$ cat config.mk
export PLATFORM = ihp-sg13g2
export DESIGN_NAME = reset_sequencer_flat
export DESIGN_NICKNAME = d
export VERILOG_FILES = /design/src/rtl/reset_sequencer_if.sv /design/src/rtl/reset_sequencer.sv /design/src/flat_wrapper.sv
export SDC_FILE = /design/constraint.sdc
export NUM_CORES = 1
export LEC_CHECK = 0
export ABC_AREA = 1
export BUFFER_PORTS_ARGS = -buffer_cell sg13g2_buf_2
export CAP_MARGIN = 10
export CORE_ASPECT_RATIO = 1.1
export CORE_MARGIN = 25
export CORE_UTILIZATION = 52
export CTS_CLUSTER_SIZE = 7
export DETAILED_ROUTE_END_ITERATION = 10
export HOLD_SLACK_MARGIN = 0.1
export MAX_ROUTING_LAYER = Metal4
export PLACE_DENSITY_LB_ADDON = 0.08
export RECOVER_POWER = 50
export SETUP_SLACK_MARGIN = 0.2
export SLEW_MARGIN = 20
export SYNTH_ARGS = -nofsm -noshare
export SYNTH_HDL_FRONTEND = slang
export SYNTH_SLANG_ARGS = --single-unit
$ cat constraint.sdc
create_clock -name clock -period 1.3 [get_ports clock]
set_clock_uncertainty 0.05 [all_clocks]
set_input_delay 0.26 -clock clock [delete_from_list [all_inputs] [get_ports clock]]
set_output_delay 0.26 -clock clock [all_outputs]
set_load 0.01 [all_outputs]
$ cat src/rtl/reset_sequencer_if.sv
`default_nettype none
// ============================================================================
// Module   : reset_sequencer_if
// Brief    : Lock input and staged reset outputs of the reset sequencer.
// Revision : 1.0 - initial release
// ============================================================================
interface reset_sequencer_if;
    logic       locked_in;
    logic       reset_ram;
    logic       reset_pipe;
    logic       reset_disp;
    logic       ready;
    logic [7:0] lock_loss_count;

    // Master supplies the lock indication and consumes the staged resets
    modport master (
        output locked_in,
        input  reset_ram,
        input  reset_pipe,
        input  reset_disp,
        input  ready,
        input  lock_loss_count
    );

    modport slave (
        input  locked_in,
        output reset_ram,
        output reset_pipe,
        output reset_disp,
        output ready,
        output lock_loss_count
    );
endinterface
`default_nettype wire

$ cat src/rtl/reset_sequencer.sv
`default_nettype none
// ============================================================================
// Module   : reset_sequencer
// Brief    : Qualifies DCM lock, then releases RAM, pipeline and display
//            resets in strict order; any lock loss re-asserts all of them.
// Revision : 1.0 - initial release
// ============================================================================
module reset_sequencer #(
    parameter int SYNC_STAGES        = 2,
    parameter int LOCK_STABLE_CYCLES = 1024,
    parameter int STAGE_GAP          = 16,
    parameter int CNT_WIDTH          = 16
) (
    input  wire logic         clock,
    input  wire logic         reset,
    reset_sequencer_if.slave  seq
);

    typedef enum logic [5:0] {
        S_WAIT_LOCK = 6'b000001,
        S_STABLE    = 6'b000010,
        S_REL_RAM   = 6'b000100,
        S_REL_PIPE  = 6'b001000,
        S_REL_DISP  = 6'b010000,
        S_RUN       = 6'b100000
    } state_t;

    localparam logic [CNT_WIDTH-1:0] c_stable_last = CNT_WIDTH'(LOCK_STABLE_CYCLES - 1);
    localparam logic [CNT_WIDTH-1:0] c_gap_last    = CNT_WIDTH'(STAGE_GAP - 1);

    logic [SYNC_STAGES-1:0] r_sync;
    logic                   w_locked_sync;

    state_t                 r_state;
    state_t                 w_next_state;
    logic [CNT_WIDTH-1:0]   r_cnt;
    logic [CNT_WIDTH-1:0]   w_next_cnt;
    logic                   w_lock_lost;

    logic                   r_reset_ram;
    logic                   r_reset_pipe;
    logic                   r_reset_disp;
    logic                   r_ready;
    logic [7:0]             r_lock_loss_count;
    logic                   w_reset_ram;
    logic                   w_reset_pipe;
    logic                   w_reset_disp;
    logic                   w_ready;

    assign w_locked_sync = r_sync[SYNC_STAGES-1];

    always_ff @(posedge clock) begin
        if (reset) begin
            r_sync <= '0;
        end else begin
            r_sync <= {r_sync[SYNC_STAGES-2:0], seq.locked_in};
        end
    end

    always_ff @(posedge clock) begin
        if (reset) begin
            r_state           <= S_WAIT_LOCK;
            r_cnt             <= '0;
            r_reset_ram       <= 1'b1;
            r_reset_pipe      <= 1'b1;
            r_reset_disp      <= 1'b1;
            r_ready           <= 1'b0;
            r_lock_loss_count <= 8'd0;
        end else begin
            r_state      <= w_next_state;
            r_cnt        <= w_next_cnt;
            r_reset_ram  <= w_reset_ram;
            r_reset_pipe <= w_reset_pipe;
            r_reset_disp <= w_reset_disp;
            r_ready      <= w_ready;
            if (w_lock_lost && (r_lock_loss_count != 8'hFF)) begin
                r_lock_loss_count <= r_lock_loss_count + 8'd1;
            end
        end
    end

    always_comb begin
        w_next_state = r_state;
        w_next_cnt   = '0;
        w_lock_lost  = 1'b0;

        case (r_state)
            S_WAIT_LOCK: begin
                if (w_locked_sync) begin
                    w_next_state = S_STABLE;
                end
            end
            S_STABLE: begin
                if (r_cnt == c_stable_last) begin
                    w_next_state = S_REL_RAM;
                end else begin
                    w_next_cnt = r_cnt + 1'b1;
                end
            end
            S_REL_RAM, S_REL_PIPE, S_REL_DISP: begin
                if (r_cnt == c_gap_last) begin
                    case (r_state)
                        S_REL_RAM:  w_next_state = S_REL_PIPE;
                        S_REL_PIPE: w_next_state = S_REL_DISP;
                        default:    w_next_state = S_RUN;
                    endcase
                end else begin
                    w_next_cnt = r_cnt + 1'b1;
                end
            end
            S_RUN: begin
                w_next_state = S_RUN;
            end
            default: begin
                w_next_state = S_WAIT_LOCK;
            end
        endcase

        // Lock loss overrides every other transition, including terminal counts
        if (!w_locked_sync && (r_state != S_WAIT_LOCK)) begin
            w_next_state = S_WAIT_LOCK;
            w_next_cnt   = '0;
            w_lock_lost  = 1'b1;
        end
    end

    always_comb begin
        w_reset_ram  = 1'b1;
        w_reset_pipe = 1'b1;
        w_reset_disp = 1'b1;
        w_ready      = 1'b0;
        case (w_next_state)
            S_REL_RAM: begin
                w_reset_ram = 1'b0;
            end
            S_REL_PIPE: begin
                w_reset_ram  = 1'b0;
                w_reset_pipe = 1'b0;
            end
            S_REL_DISP: begin
                w_reset_ram  = 1'b0;
                w_reset_pipe = 1'b0;
                w_reset_disp = 1'b0;
            end
            S_RUN: begin
                w_reset_ram  = 1'b0;
                w_reset_pipe = 1'b0;
                w_reset_disp = 1'b0;
                w_ready      = 1'b1;
            end
            default: begin
                w_ready = 1'b0;
            end
        endcase
    end

    assign seq.reset_ram       = r_reset_ram;
    assign seq.reset_pipe      = r_reset_pipe;
    assign seq.reset_disp      = r_reset_disp;
    assign seq.ready           = r_ready;
    assign seq.lock_loss_count = r_lock_loss_count;

endmodule
`default_nettype wire

$ cat src/flat_wrapper.sv
// flat-port wrapper written by rule: the top's interface ports become plain ports
module reset_sequencer_flat 
#(
    parameter int SYNC_STAGES        = 2,
    parameter int LOCK_STABLE_CYCLES = 1024,
    parameter int STAGE_GAP          = 16,
    parameter int CNT_WIDTH          = 16
)
  (clock, reset, seq_locked_in, seq_reset_ram, seq_reset_pipe, seq_reset_disp, seq_ready, seq_lock_loss_count);
  reset_sequencer_if seq_i ();
  input  wire logic clock;
  input  wire logic reset;
  input wire logic [$bits(seq_i.locked_in)-1:0] seq_locked_in;
  output wire logic [$bits(seq_i.reset_ram)-1:0] seq_reset_ram;
  output wire logic [$bits(seq_i.reset_pipe)-1:0] seq_reset_pipe;
  output wire logic [$bits(seq_i.reset_disp)-1:0] seq_reset_disp;
  output wire logic [$bits(seq_i.ready)-1:0] seq_ready;
  output wire logic [$bits(seq_i.lock_loss_count)-1:0] seq_lock_loss_count;
  assign seq_i.locked_in = seq_locked_in;
  assign seq_reset_ram = seq_i.reset_ram;
  assign seq_reset_pipe = seq_i.reset_pipe;
  assign seq_reset_disp = seq_i.reset_disp;
  assign seq_ready = seq_i.ready;
  assign seq_lock_loss_count = seq_i.lock_loss_count;
  reset_sequencer #(.SYNC_STAGES(SYNC_STAGES), .LOCK_STABLE_CYCLES(LOCK_STABLE_CYCLES), .STAGE_GAP(STAGE_GAP), .CNT_WIDTH(CNT_WIDTH)) u_core (.clock(clock), .reset(reset), .seq(seq_i));
endmodule
==> results of run 1 <==
## state kept, by name (all words and copies together), names as in the netlist
signal                      count
u_core.seq.reset_pipe           1
u_core.seq.lock_loss_count      8
u_core.seq.reset_ram            1
u_core.r_state                  5
u_core.seq.ready                1
u_core.r_sync                   2
u_core.seq.reset_disp           1
u_core.r_cnt                   16
## cell families (layout without fill, tap and decap cells)
logic type | count (synthesis) | after routing | share of synthesized area, %
other | 1 | 35 | 0.241
AO/OA/AOI/OAI | 16 | 16 | 4.94
buffers and inverters | 31 | 135 | 5.96
flip-flops | 35 | 35 | 56.9
AND/OR/NAND/NOR | 108 | 108 | 31.9
## power by group through the flow
stage | sequential (uW) | combinational [uW] | clock, uW
after floorplan | 1460 | 26.8 | 0
after global placement | 1460 | 36.0 | 0
after detailed placement | 1460 | 36.9 | 0
after CTS | 1450 | 44.1 | 555
after global routing | 1450 | 58.9 | 604
final | 1450 | 52.0 | 546
## worst min-delay path by stage
| stage | start | to | slack [ns] |
|---|---|---|---|
| floorplan | u_core.r_sync[0] | u_core.r_sync[1] | 0.20 |
| global placement | u_core.r_sync[0] | u_core.r_sync[1] | 0.20 |
| detailed placement | u_core.r_sync[0] | u_core.r_sync[1] | 0.21 |
| CTS | seq_locked_in | u_core.r_sync[0] | 0.13 |
| global route | seq_locked_in | u_core.r_sync[0] | 0.11 |
| finish | seq_locked_in | u_core.r_sync[0] | 0.13 |
## routing by layer
| metal | routed length, um | vias to the layer above | track usage [%] |
|---|---|---|---|
| Metal3 | 2170 | 47 | 6.77 |
| Metal4 | 253 | 0 | 0 |
| Metal5 | 0 | - | - |
| Metal1 | - | 889 | - |
| Metal2 | 3510 | 704 | 14.1 |
## through the flow
step	cells	total power (uW)	setup TNS [ns]	area (um^2)
6_report	329	2050	-0.157	4480
4_1_cts	309	2050	0	4220
3_3_place_gp	253	1500	0	3570
3_5_place_dp	253	1500	-0.0618	3570
2_1_floorplan	225	1490	-0.101	3340
5_1_grt	329	2110	-2.07	4480
## synth_stat cells, types with 2 or more instances
master / number
nor3_1: 19
dfrbpq_1: 35
and2_1: 5
nor2b_1: 8
nand2_2: 2
nor2_1: 33
nand3_1: 7
nor3_2: 3
o21ai_1: 6
a21oi_1: 9
nand4_1: 4
nand2b_1: 2
nand2_1: 12
inv_1: 29
nor4_1: 7
## worst reg2reg max path, delay by kind of cell, from the launching register on
| family | cells | stage delay [ns] |
|---|---|---|
| and+or+nand+nor | 7 | 0.66 |
| buffers and inverters | 3 | 0.22 |
| DFF | 1 | 0.20 |
| AOI/OAI and AO/OA | 1 | 0.09 |
## cell type report
cell class              count  area [um^2]  area share, %
multi-input cells         124         1400           31.2
inverters                  29          183           4.09
clock inverters             5         27.2          0.607
tie cells                  35          254           5.67
repair buffers             90          737           16.4
clock buffers              11          145           3.24
flip-flops and latches     35         1740           38.8
## placed cells by master (no fill, tap or decap)
cell type   n
nand2_2     8
dfrbpq_1   21
dfrbpq_2   14
a21oi_2     5
nor2_1     18
nor4_2      6
o21ai_1     6
nand2b_2    1
nand3_1     7
nand3b_1    1
inv_1      20
nor3_1      4
a21oi_1     4
and3_1      1
nor2b_1     7
nand2b_1    2
nor2b_2     2
buf_2      15
buf_4      10
and2_1      2
inv_2      14
nand4_1     4
nor4_1      1
nand2_1     6
and2_2      3
buf_8       3
buf_1      73
or2_1       1
nor2_2     16
a21o_1      1
tiehi      35
nor3_2     18
## what timing repair did
item / 4_1_cts / 5_1_grt
endpoints found under the setup margin: 30 / 33
cloned: 0 / 0
setup buffers: 40 / 20
gates resized for setup: 39 / 37
pin swaps: 10 / 20
==> impl_metrics.json, run 1 <==
{
  "cp-end-kind": "register",
  "critical_path.slowest_cell": "dfrbpq_2",
  "drv_slew": 0,
  "io_pins": 15,
  "antenna_found_initial": 0,
  "result_of_the_run": "finished, violations left",
  "vias": 1640,
  "fillCellCount": 203,
  "layout-drive-gt1-share_pct": 35.0,
  "period_needed_ns": 1.34,
  "synth_area_leaders": "dfrbpq_1 57%, nor2_1 8.0%, nor3_1 5.7%",
  "leakagePower_uw": 0.0898,
  "pins_over_their_fanout_limit": 0,
  "cp.arrival_ns": 1.40,
  "ys_dominant_reg_cell": "dfrbpq_1",
  "synth.ff_latch_count": 35,
  "critPathLaunch": "u_core.r_cnt[1]",
  "place.port_buffers": 14,
  "worst_hold_path_type": "input pin to register",
  "combinational_fraction_of_design_power_pct": 2.5,
  "die_w_um": 123,
  "detail-route-antenna-nets": 0,
  "final_core_utilization_pct": 82.4,
  "chipHeight_um": 130,
  "post_cts_hold_buffer_count": 0,
  "synthToLayoutAreaGrowth_pct": 48.9,
  "grt_start_max_net_pins": 9,
  "p_sw_share_pct": 14.7,
  "first_global_vias": 1508,
  "path_clk_slew_ns": 0.04,
  "p_switching_uw": 301,
  "unrepaired_setup_endpoints_after_global_routing": "yes",
  "hpwl_mm": 3.67,
  "seq_area_frac_synth_pct": 56.9,
  "gate_count_post_synth": 191,
  "n_tap_cell": 0,
  "cp_num_buf_inv": 3,
  "internal_power_uw": 1750,
  "power_per_cell_area_nw_per_um2": 456,
  "regToRegStartpoint": "u_core.r_cnt[1]",
  "initial_utilization_pct": 55.3,
  "core_region_area_um2": 5440,
  "route.detailed.vias_per_inst": 4.98,
  "timing.critical_path.required_ns": 1.36,
  "path_delay_family": "simple AND/OR/NAND/NOR gates",
  "synth.largest_area_cell": "dfrbpq_1",
  "timing.slew.headroom_pct": 91.9,
  "share_of_the_clock_period_used_by_the_worst_path_pct": 103,
  "setup-violations-final": 11,
  "worst_r2r_path_cells": 11,
  "ordered_cell_list_for_the_critical_path": "nand2_2 -> nor3_2 -> nand4_1 -> nor3_2 -> buf_1 -> buf_1 -> buf_2 -> and2_2 -> nand2_2 -> a21oi_2 -> nand2b_1",
  "pwr-share-seq_pct": 70.8,
  "violations": "negative setup slack",
  "post_route_wl_mm": 5.93,
  "final_net_count": 327,
  "post-synth-top-area-fraction_pct": 56.9,
  "cp-endpoint": "u_core.seq.reset_ram",
  "grt_overflow_total": 0,
  "tightest_slew_ns": 0.203,
  "max_clock_freq_mhz": 748,
  "cts_max_path_buffers": 2,
  "gpl.final_weighted_congestion": 0.570,
  "timing_hold_violations_final": 0,
  "r2r_path_end": "u_core.seq.reset_ram",
  "h-tree-depth": 3,
  "place_worst_setup_slack_ns": -0.0279,
  "timing.critical_path.depth": 11,
  "rows": 20,
  "cp-start-kind": "register",
  "grtUsageTotal_pct": 6.95,
  "detailedRoute.firstPassIterationCount": 4,
  "remaining_drc_errors": 0,
  "timing.max_cap.violations": 0,
  "crit_type": "register to register",
  "clock_tree.root_cell": "buf_4",
  "clock_tree_from_tritoncts": "built",
  "max-vdd-ir-drop_mv": 4.06,
  "worst_skew_pair_latency_ns": 0.22,
  "critical_path.max_stage_delay_ns": 0.20,
  "synthesis.yosys.warnings": 1,
  "synth.avg_cell_area_um2": 15.8,
  "drt-initial-drc-count": 95,
  "numClockSinks": 35,
  "cts_made_buffers": 9,
  "synthDistinctLibCells": 25,
  "finalWorstSetupSlack_ns": -0.0375,
  "antenna_cells_inserted": 0,
  "hold_path_cell_cnt": 2,
  "ff2ff_setup_slack_ns": -0.04,
  "synth.cell_area_um2": 3010,
  "worstPathMaxFanout": 5,
  "holdWs_ns": 0.134,
  "die-area_um2": 15900,
  "grt_pass1_wl_mm": 9.04,
  "p_clk_share_pct": 26.7,
  "avgRoutedWirePerCell_um": 18.0
}
No activity file was read; power rests on OpenSTA's default activity.
==> inputs of run 2 (changes only) <==
--- a/config.mk
+++ b/config.mk
@@ -6,13 +6,13 @@
 export NUM_CORES = 1
 export LEC_CHECK = 0
 export ABC_AREA = 1
-export BUFFER_PORTS_ARGS = -buffer_cell sg13g2_buf_2
 export CAP_MARGIN = 10
 export CORE_ASPECT_RATIO = 1.1
 export CORE_MARGIN = 25
-export CORE_UTILIZATION = 52
+export CORE_UTILIZATION = 55
 export CTS_CLUSTER_SIZE = 7
 export DETAILED_ROUTE_END_ITERATION = 10
+export DONT_BUFFER_PORTS = 1
 export HOLD_SLACK_MARGIN = 0.1
 export MAX_ROUTING_LAYER = Metal4
 export PLACE_DENSITY_LB_ADDON = 0.08
==> impl_metrics.json, run 2 (synthesis results as in run 1) <==
{
  "result_of_the_run": "finished, violations left",
  "violations": "negative setup slack",
  "worstPathMaxFanout": 4,
  "rows": 20,
  "fillCellCount": 192,
  "leakagePower_uw": 0.0924,
  "core_region_area_um2": 5300,
  "vias": 1568,
  "place.port_buffers": 0,
  "layout-drive-gt1-share_pct": 32.6,
  "cp-start-kind": "register",
  "place_worst_setup_slack_ns": -0.0463,
  "layoutNonFillerInstCount": 298,
  "drv_slew": 0,
  "synthToLayoutAreaGrowth_pct": 43.0,
  "die-area_um2": 15400,
  "power_per_cell_area_nw_per_um2": 472,
  "detailedRoute.firstPassIterationCount": 4,
  "unrepaired_setup_endpoints_after_global_routing": "yes",
  "grt_pass1_wl_mm": 8.86,
  "antenna_found_initial": 0,
  "period_needed_ns": 1.45,
  "grtUsageTotal_pct": 7.30,
  "chipHeight_um": 128,
  "numClockSinks": 35,
  "worst_skew_pair_latency_ns": 0.22,
  "cp.arrival_ns": 1.50,
  "timing.slew.headroom_pct": 90.5,
  "n_tap_cell": 0,
  "ff2ff_setup_slack_ns": -0.15,
  "max-vdd-ir-drop_mv": 4.60,
  "finalWorstSetupSlack_ns": -0.150,
  "detailroute.wirelength.metal4_um": 431,
  "drt-initial-drc-count": 88,
  "route.layer.metal2.wl_mm": 3.45,
  "final_net_count": 297,
  "place.detailed.instances": 242,
  "avgRoutedWirePerCell_um": 20.7,
  "timing.critical_path.required_ns": 1.35,
  "die_w_um": 121,
  "path_clk_slew_ns": 0.04,
  "tightest_slew_ns": 0.238,
  "layout.cells.most_common": "buf_1",
  "gpl.final_weighted_congestion": 0.584,
  "cts_made_buffers": 9,
  "antenna_cells_inserted": 0,
  "cp-end-kind": "register",
  "hpwl_mm": 3.59,
  "pins_over_their_fanout_limit": 0,
  "largest_reg_flops": 16,
  "max_clock_freq_mhz": 690,
  "most_frequent_cells_in_the_layout": "43 x buf_1, 35 x tiehi, 28 x dfrbpq_1",
  "cts_max_path_buffers": 2,
  "detailroute.wirelength.metal3_mm": 2.28,
  "timing_hold_violations_final": 0,
  "remaining_drc_errors": 0,
  "clock_tree.root_cell": "buf_4",
  "power.total_uw": 2030,
  "post_route_wl_mm": 6.16,
  "timing.max_cap.violations": 0,
  "share_of_the_clock_period_used_by_the_worst_path_pct": 112,
  "first_global_vias": 1506,
  "totalNegativeSetupSlack_ns": -1.11,
  "grt_start_max_net_pins": 11,
  "h-tree-depth": 3,
  "io_pins": 15,
  "clock_tree_from_tritoncts": "built",
  "initial_utilization_pct": 56.8,
  "max_flop_register": "u_core.r_cnt",
  "worst_hold_path_type": "input pin to register",
  "route.detailed.vias_per_inst": 5.26,
  "grt_overflow_total": 0,
  "crit_type": "register to register",
  "detail-route-antenna-nets": 0,
  "setup-violations-final": 18
}
run 2: path summary, 6_finish.rpt:
| kind | startpoint | to | depth (start not counted) |
|---|---|---|---|
| setup / recovery | u_core.r_cnt[3] | u_core.r_cnt[15] | 9 |
| hold / removal | reset | u_core.seq.lock_loss_count[5] | 3 |
| setup reg to reg | u_core.r_cnt[3] | u_core.r_cnt[15] | 9 |
| hold reg to reg | u_core.r_sync[0] | u_core.r_sync[1] | 1 |
run 2: worst max-delay path, cell delays in order (launching register included):
cell and delay (ns):
dfrbpq_1 0.20, inv_1 0.07, nor3_2 0.11, nand4_1 0.19
nor3_2 0.13, nand4_1 0.18, nor3_2 0.18, nand2_2 0.10
nand2b_2 0.04, nor2b_2 0.10
run 2: cell type report:
| cell class | count | area, um^2 | area share (%) |
|---|---|---|---|
| clock inverters | 5 | 27.2 | 0.632 |
| clock buffers | 10 | 138 | 3.20 |
| multi-input cells | 124 | 1380 | 32.2 |
| tie cells | 35 | 254 | 5.90 |
| flip-flops and latches | 35 | 1730 | 40.1 |
| repair buffers | 60 | 591 | 13.7 |
| inverters | 29 | 183 | 4.26 |
run 2: through the flow:
step / hold WS, ns / util (%) / area (um^2)
floorplan: 0.196 / - / 3340
global placement: 0.197 / 65.3 / 3460
detailed placement: 0.200 / 65.3 / 3460
CTS: 0.116 / 77.5 / 4100
global route: 0.111 / 81.3 / 4310
finish: 0.129 / 81.3 / 4310
run 2: timing repair:
action | 4_1_cts | 5_1_grt
pin swaps | 17 | 16
hold endpoints to repair | 10 | 0
hold buffers | 2 | 0
gates resized for setup | 44 | 26
endpoints found under the setup margin | 30 | 33
setup buffers | 29 | 9
run 2: where the power goes:
group	internal, uW	switching (uW)
Sequential	1450	2.37
Combinational	17.7	34.9
Clock	274	259
run 2: routing by layer:
layer   share of wire (%)  up-vias  GRT usage [%]
Metal4                7.0        0              0
Metal3                 37       58           7.64
Metal2                 56      680           14.2
Metal1                  -      830              -
Metal5                  0        -              -
==> inputs of run 3 (changes only) <==
--- a/config.mk
+++ b/config.mk
@@ -17,7 +17,7 @@
 export MAX_ROUTING_LAYER = Metal4
 export PLACE_DENSITY_LB_ADDON = 0.08
 export RECOVER_POWER = 50
-export SETUP_SLACK_MARGIN = 0.2
+export SETUP_SLACK_MARGIN = 0.05
 export SLEW_MARGIN = 20
 export SYNTH_ARGS = -nofsm -noshare
 export SYNTH_HDL_FRONTEND = slang
==> impl_metrics.json, run 3 (synthesis results as in run 1) <==
{
  "result_of_the_run": "finished, violations left",
  "violations": "negative setup slack",
  "final_net_count": 281,
  "cp-end-kind": "register",
  "fin_area_um2": 4090,
  "clock_tree.root_cell": "buf_4",
  "die_w_um": 121,
  "cts_max_path_buffers": 2,
  "detailroute.wirelength.metal4_um": 245,
  "crit_type": "register to register",
  "max-vdd-ir-drop_mv": 4.58,
  "initial_utilization_pct": 56.8,
  "vias": 1471,
  "power_per_cell_area_nw_per_um2": 490,
  "pins_over_their_fanout_limit": 0,
  "post_route_wl_mm": 5.40,
  "holdWs_ns": 0.126,
  "detail-route-antenna-nets": 0,
  "layout-drive-gt1-share_pct": 28.8,
  "path_clk_slew_ns": 0.04,
  "remaining_drc_errors": 0,
  "multi_input_area_um2": 1350,
  "critical_path.slowest_cell": "dfrbpq_2",
  "route.detailed.vias_per_inst": 5.23,
  "route.layer.metal2.wl_mm": 3.14,
  "detailroute.wirelength.metal3_mm": 2.02,
  "core_region_area_um2": 5300,
  "n_tap_cell": 0,
  "grtUsageTotal_pct": 7.09,
  "unrepaired_setup_endpoints_after_global_routing": "yes",
  "place.port_buffers": 0,
  "share_of_the_clock_period_used_by_the_worst_path_pct": 103,
  "hpwl_mm": 3.70,
  "gpl.final_weighted_congestion": 0.596,
  "synthToLayoutAreaGrowth_pct": 35.9,
  "fillCellCount": 220,
  "antenna_found_initial": 0,
  "layout.area.seq_um2": 1720,
  "detailedRoute.firstPassIterationCount": 4,
  "layoutNonFillerInstCount": 281,
  "drv_slew": 0,
  "first_global_vias": 1453,
  "die-area_um2": 15400,
  "cts_made_buffers": 9,
  "max_clock_freq_mhz": 746,
  "place_worst_setup_slack_ns": -0.0603,
  "critical_path.max_stage_delay_ns": 0.20,
  "finalWorstSetupSlack_ns": -0.0399,
  "cp.arrival_ns": 1.37,
  "tightest_slew_ns": 0.189,
  "h-tree-depth": 3,
  "grt_overflow_total": 0,
  "drt-initial-drc-count": 136,
  "cp-start-kind": "register",
  "grt_pass1_wl_mm": 8.58,
  "worst_skew_pair_latency_ns": 0.22,
  "timing.slew.headroom_pct": 92.4,
  "clock_tree_from_tritoncts": "built",
  "ordered_cell_list_for_the_critical_path": "nand2_2 -> nor3_2 -> nand4_1 -> nor3_2 -> buf_1 -> buf_2 -> and2_2 -> nand2_2 -> inv_2 -> nor2_2 -> nor3_2",
  "rows": 20,
  "worstPathMaxFanout": 5,
  "setup-violations-final": 6,
  "totalNegativeSetupSlack_ns": -0.125,
  "detailed_place.area_um2": 3440,
  "most_frequent_cells_in_the_layout": "35 x tiehi, 33 x buf_1, 32 x dfrbpq_1",
  "io_pins": 15,
  "timing.critical_path.required_ns": 1.33,
  "cpMostUsedCell": "nor3_2",
  "largest_reg_flops": 16,
  "chipHeight_um": 128,
  "grt_start_max_net_pins": 11,
  "worst_hold_path_type": "input pin to register",
  "period_needed_ns": 1.34,
  "leakagePower_uw": 0.100,
  "antenna_cells_inserted": 0,
  "numClockSinks": 35,
  "max_flop_register": "u_core.r_cnt",
  "place.detailed.instances": 246,
  "timing_hold_violations_final": 0,
  "avgRoutedWirePerCell_um": 19.2,
  "timing.max_cap.violations": 0,
  "layout.cells.most_common": "tiehi"
}
[run 3: metrics by stage]
stage / power, uW / util [%]
floorplan: 1490 / -
global placement: 1490 / 65.0
detailed placement: 1490 / 65.0
CTS: 2010 / 72.5
global route: 2070 / 77.3
finish: 2010 / 77.3
[run 3: area by class of cell]
class	count	share of cell area, %
clock inverters	5	0.665
repair buffers	44	10.2
flip-flops and latches	35	42.0
tie cells	35	6.21
inverters	29	4.65
multi-input cells	124	33.0
clock buffers	9	3.19
[run 3: report_power, final]
| group | total, uW | internal (uW) | switching [uW] |
|---|---|---|---|
| registers | 1450 | 1440 | 2.09 |
| clock network | 516 | 265 | 251 |
| logic | 42.5 | 13.1 | 29.4 |
| total | 2010 | 1720 | 283 |
[run 3: worst paths after layout]
| kind | from | slack (ns) | endpoint | cells after the start |
|---|---|---|---|---|
| max | u_core.r_cnt[0] | -0.04 | u_core.r_cnt[11] | 11 |
| min | reset | 0.13 | u_core.r_state[2] | 3 |
| max reg2reg | u_core.r_cnt[0] | -0.04 | u_core.r_cnt[11] | 11 |
| min reg2reg | u_core.r_sync[0] | 0.21 | u_core.r_sync[1] | 1 |
[run 3: what timing repair did]
item                                    4_1_cts  5_1_grt
hold buffers                                  2        0
resized for setup                            26       38
pin swaps                                     9       20
endpoints found under the hold margin        10        0
setup buffers                                10       10
endpoints found under the setup margin       22       30
[run 3: layer usage]
| layer | share of wire, % | vias to the layer above | global-route usage (%) |
|---|---|---|---|
| Metal1 | - | 794 | - |
| Metal2 | 58 | 639 | 14.1 |
| Metal3 | 37 | 38 | 7.03 |
| Metal4 | 4.5 | 0 | 0.156 |
| Metal5 | 0 | - | - |
[run 3: worst max-delay path: cells and delay by family, from the launching register on]
family	cells	cell delay, ns
buf+inv	3	0.20
flops	1	0.20
simple gates	8	0.75
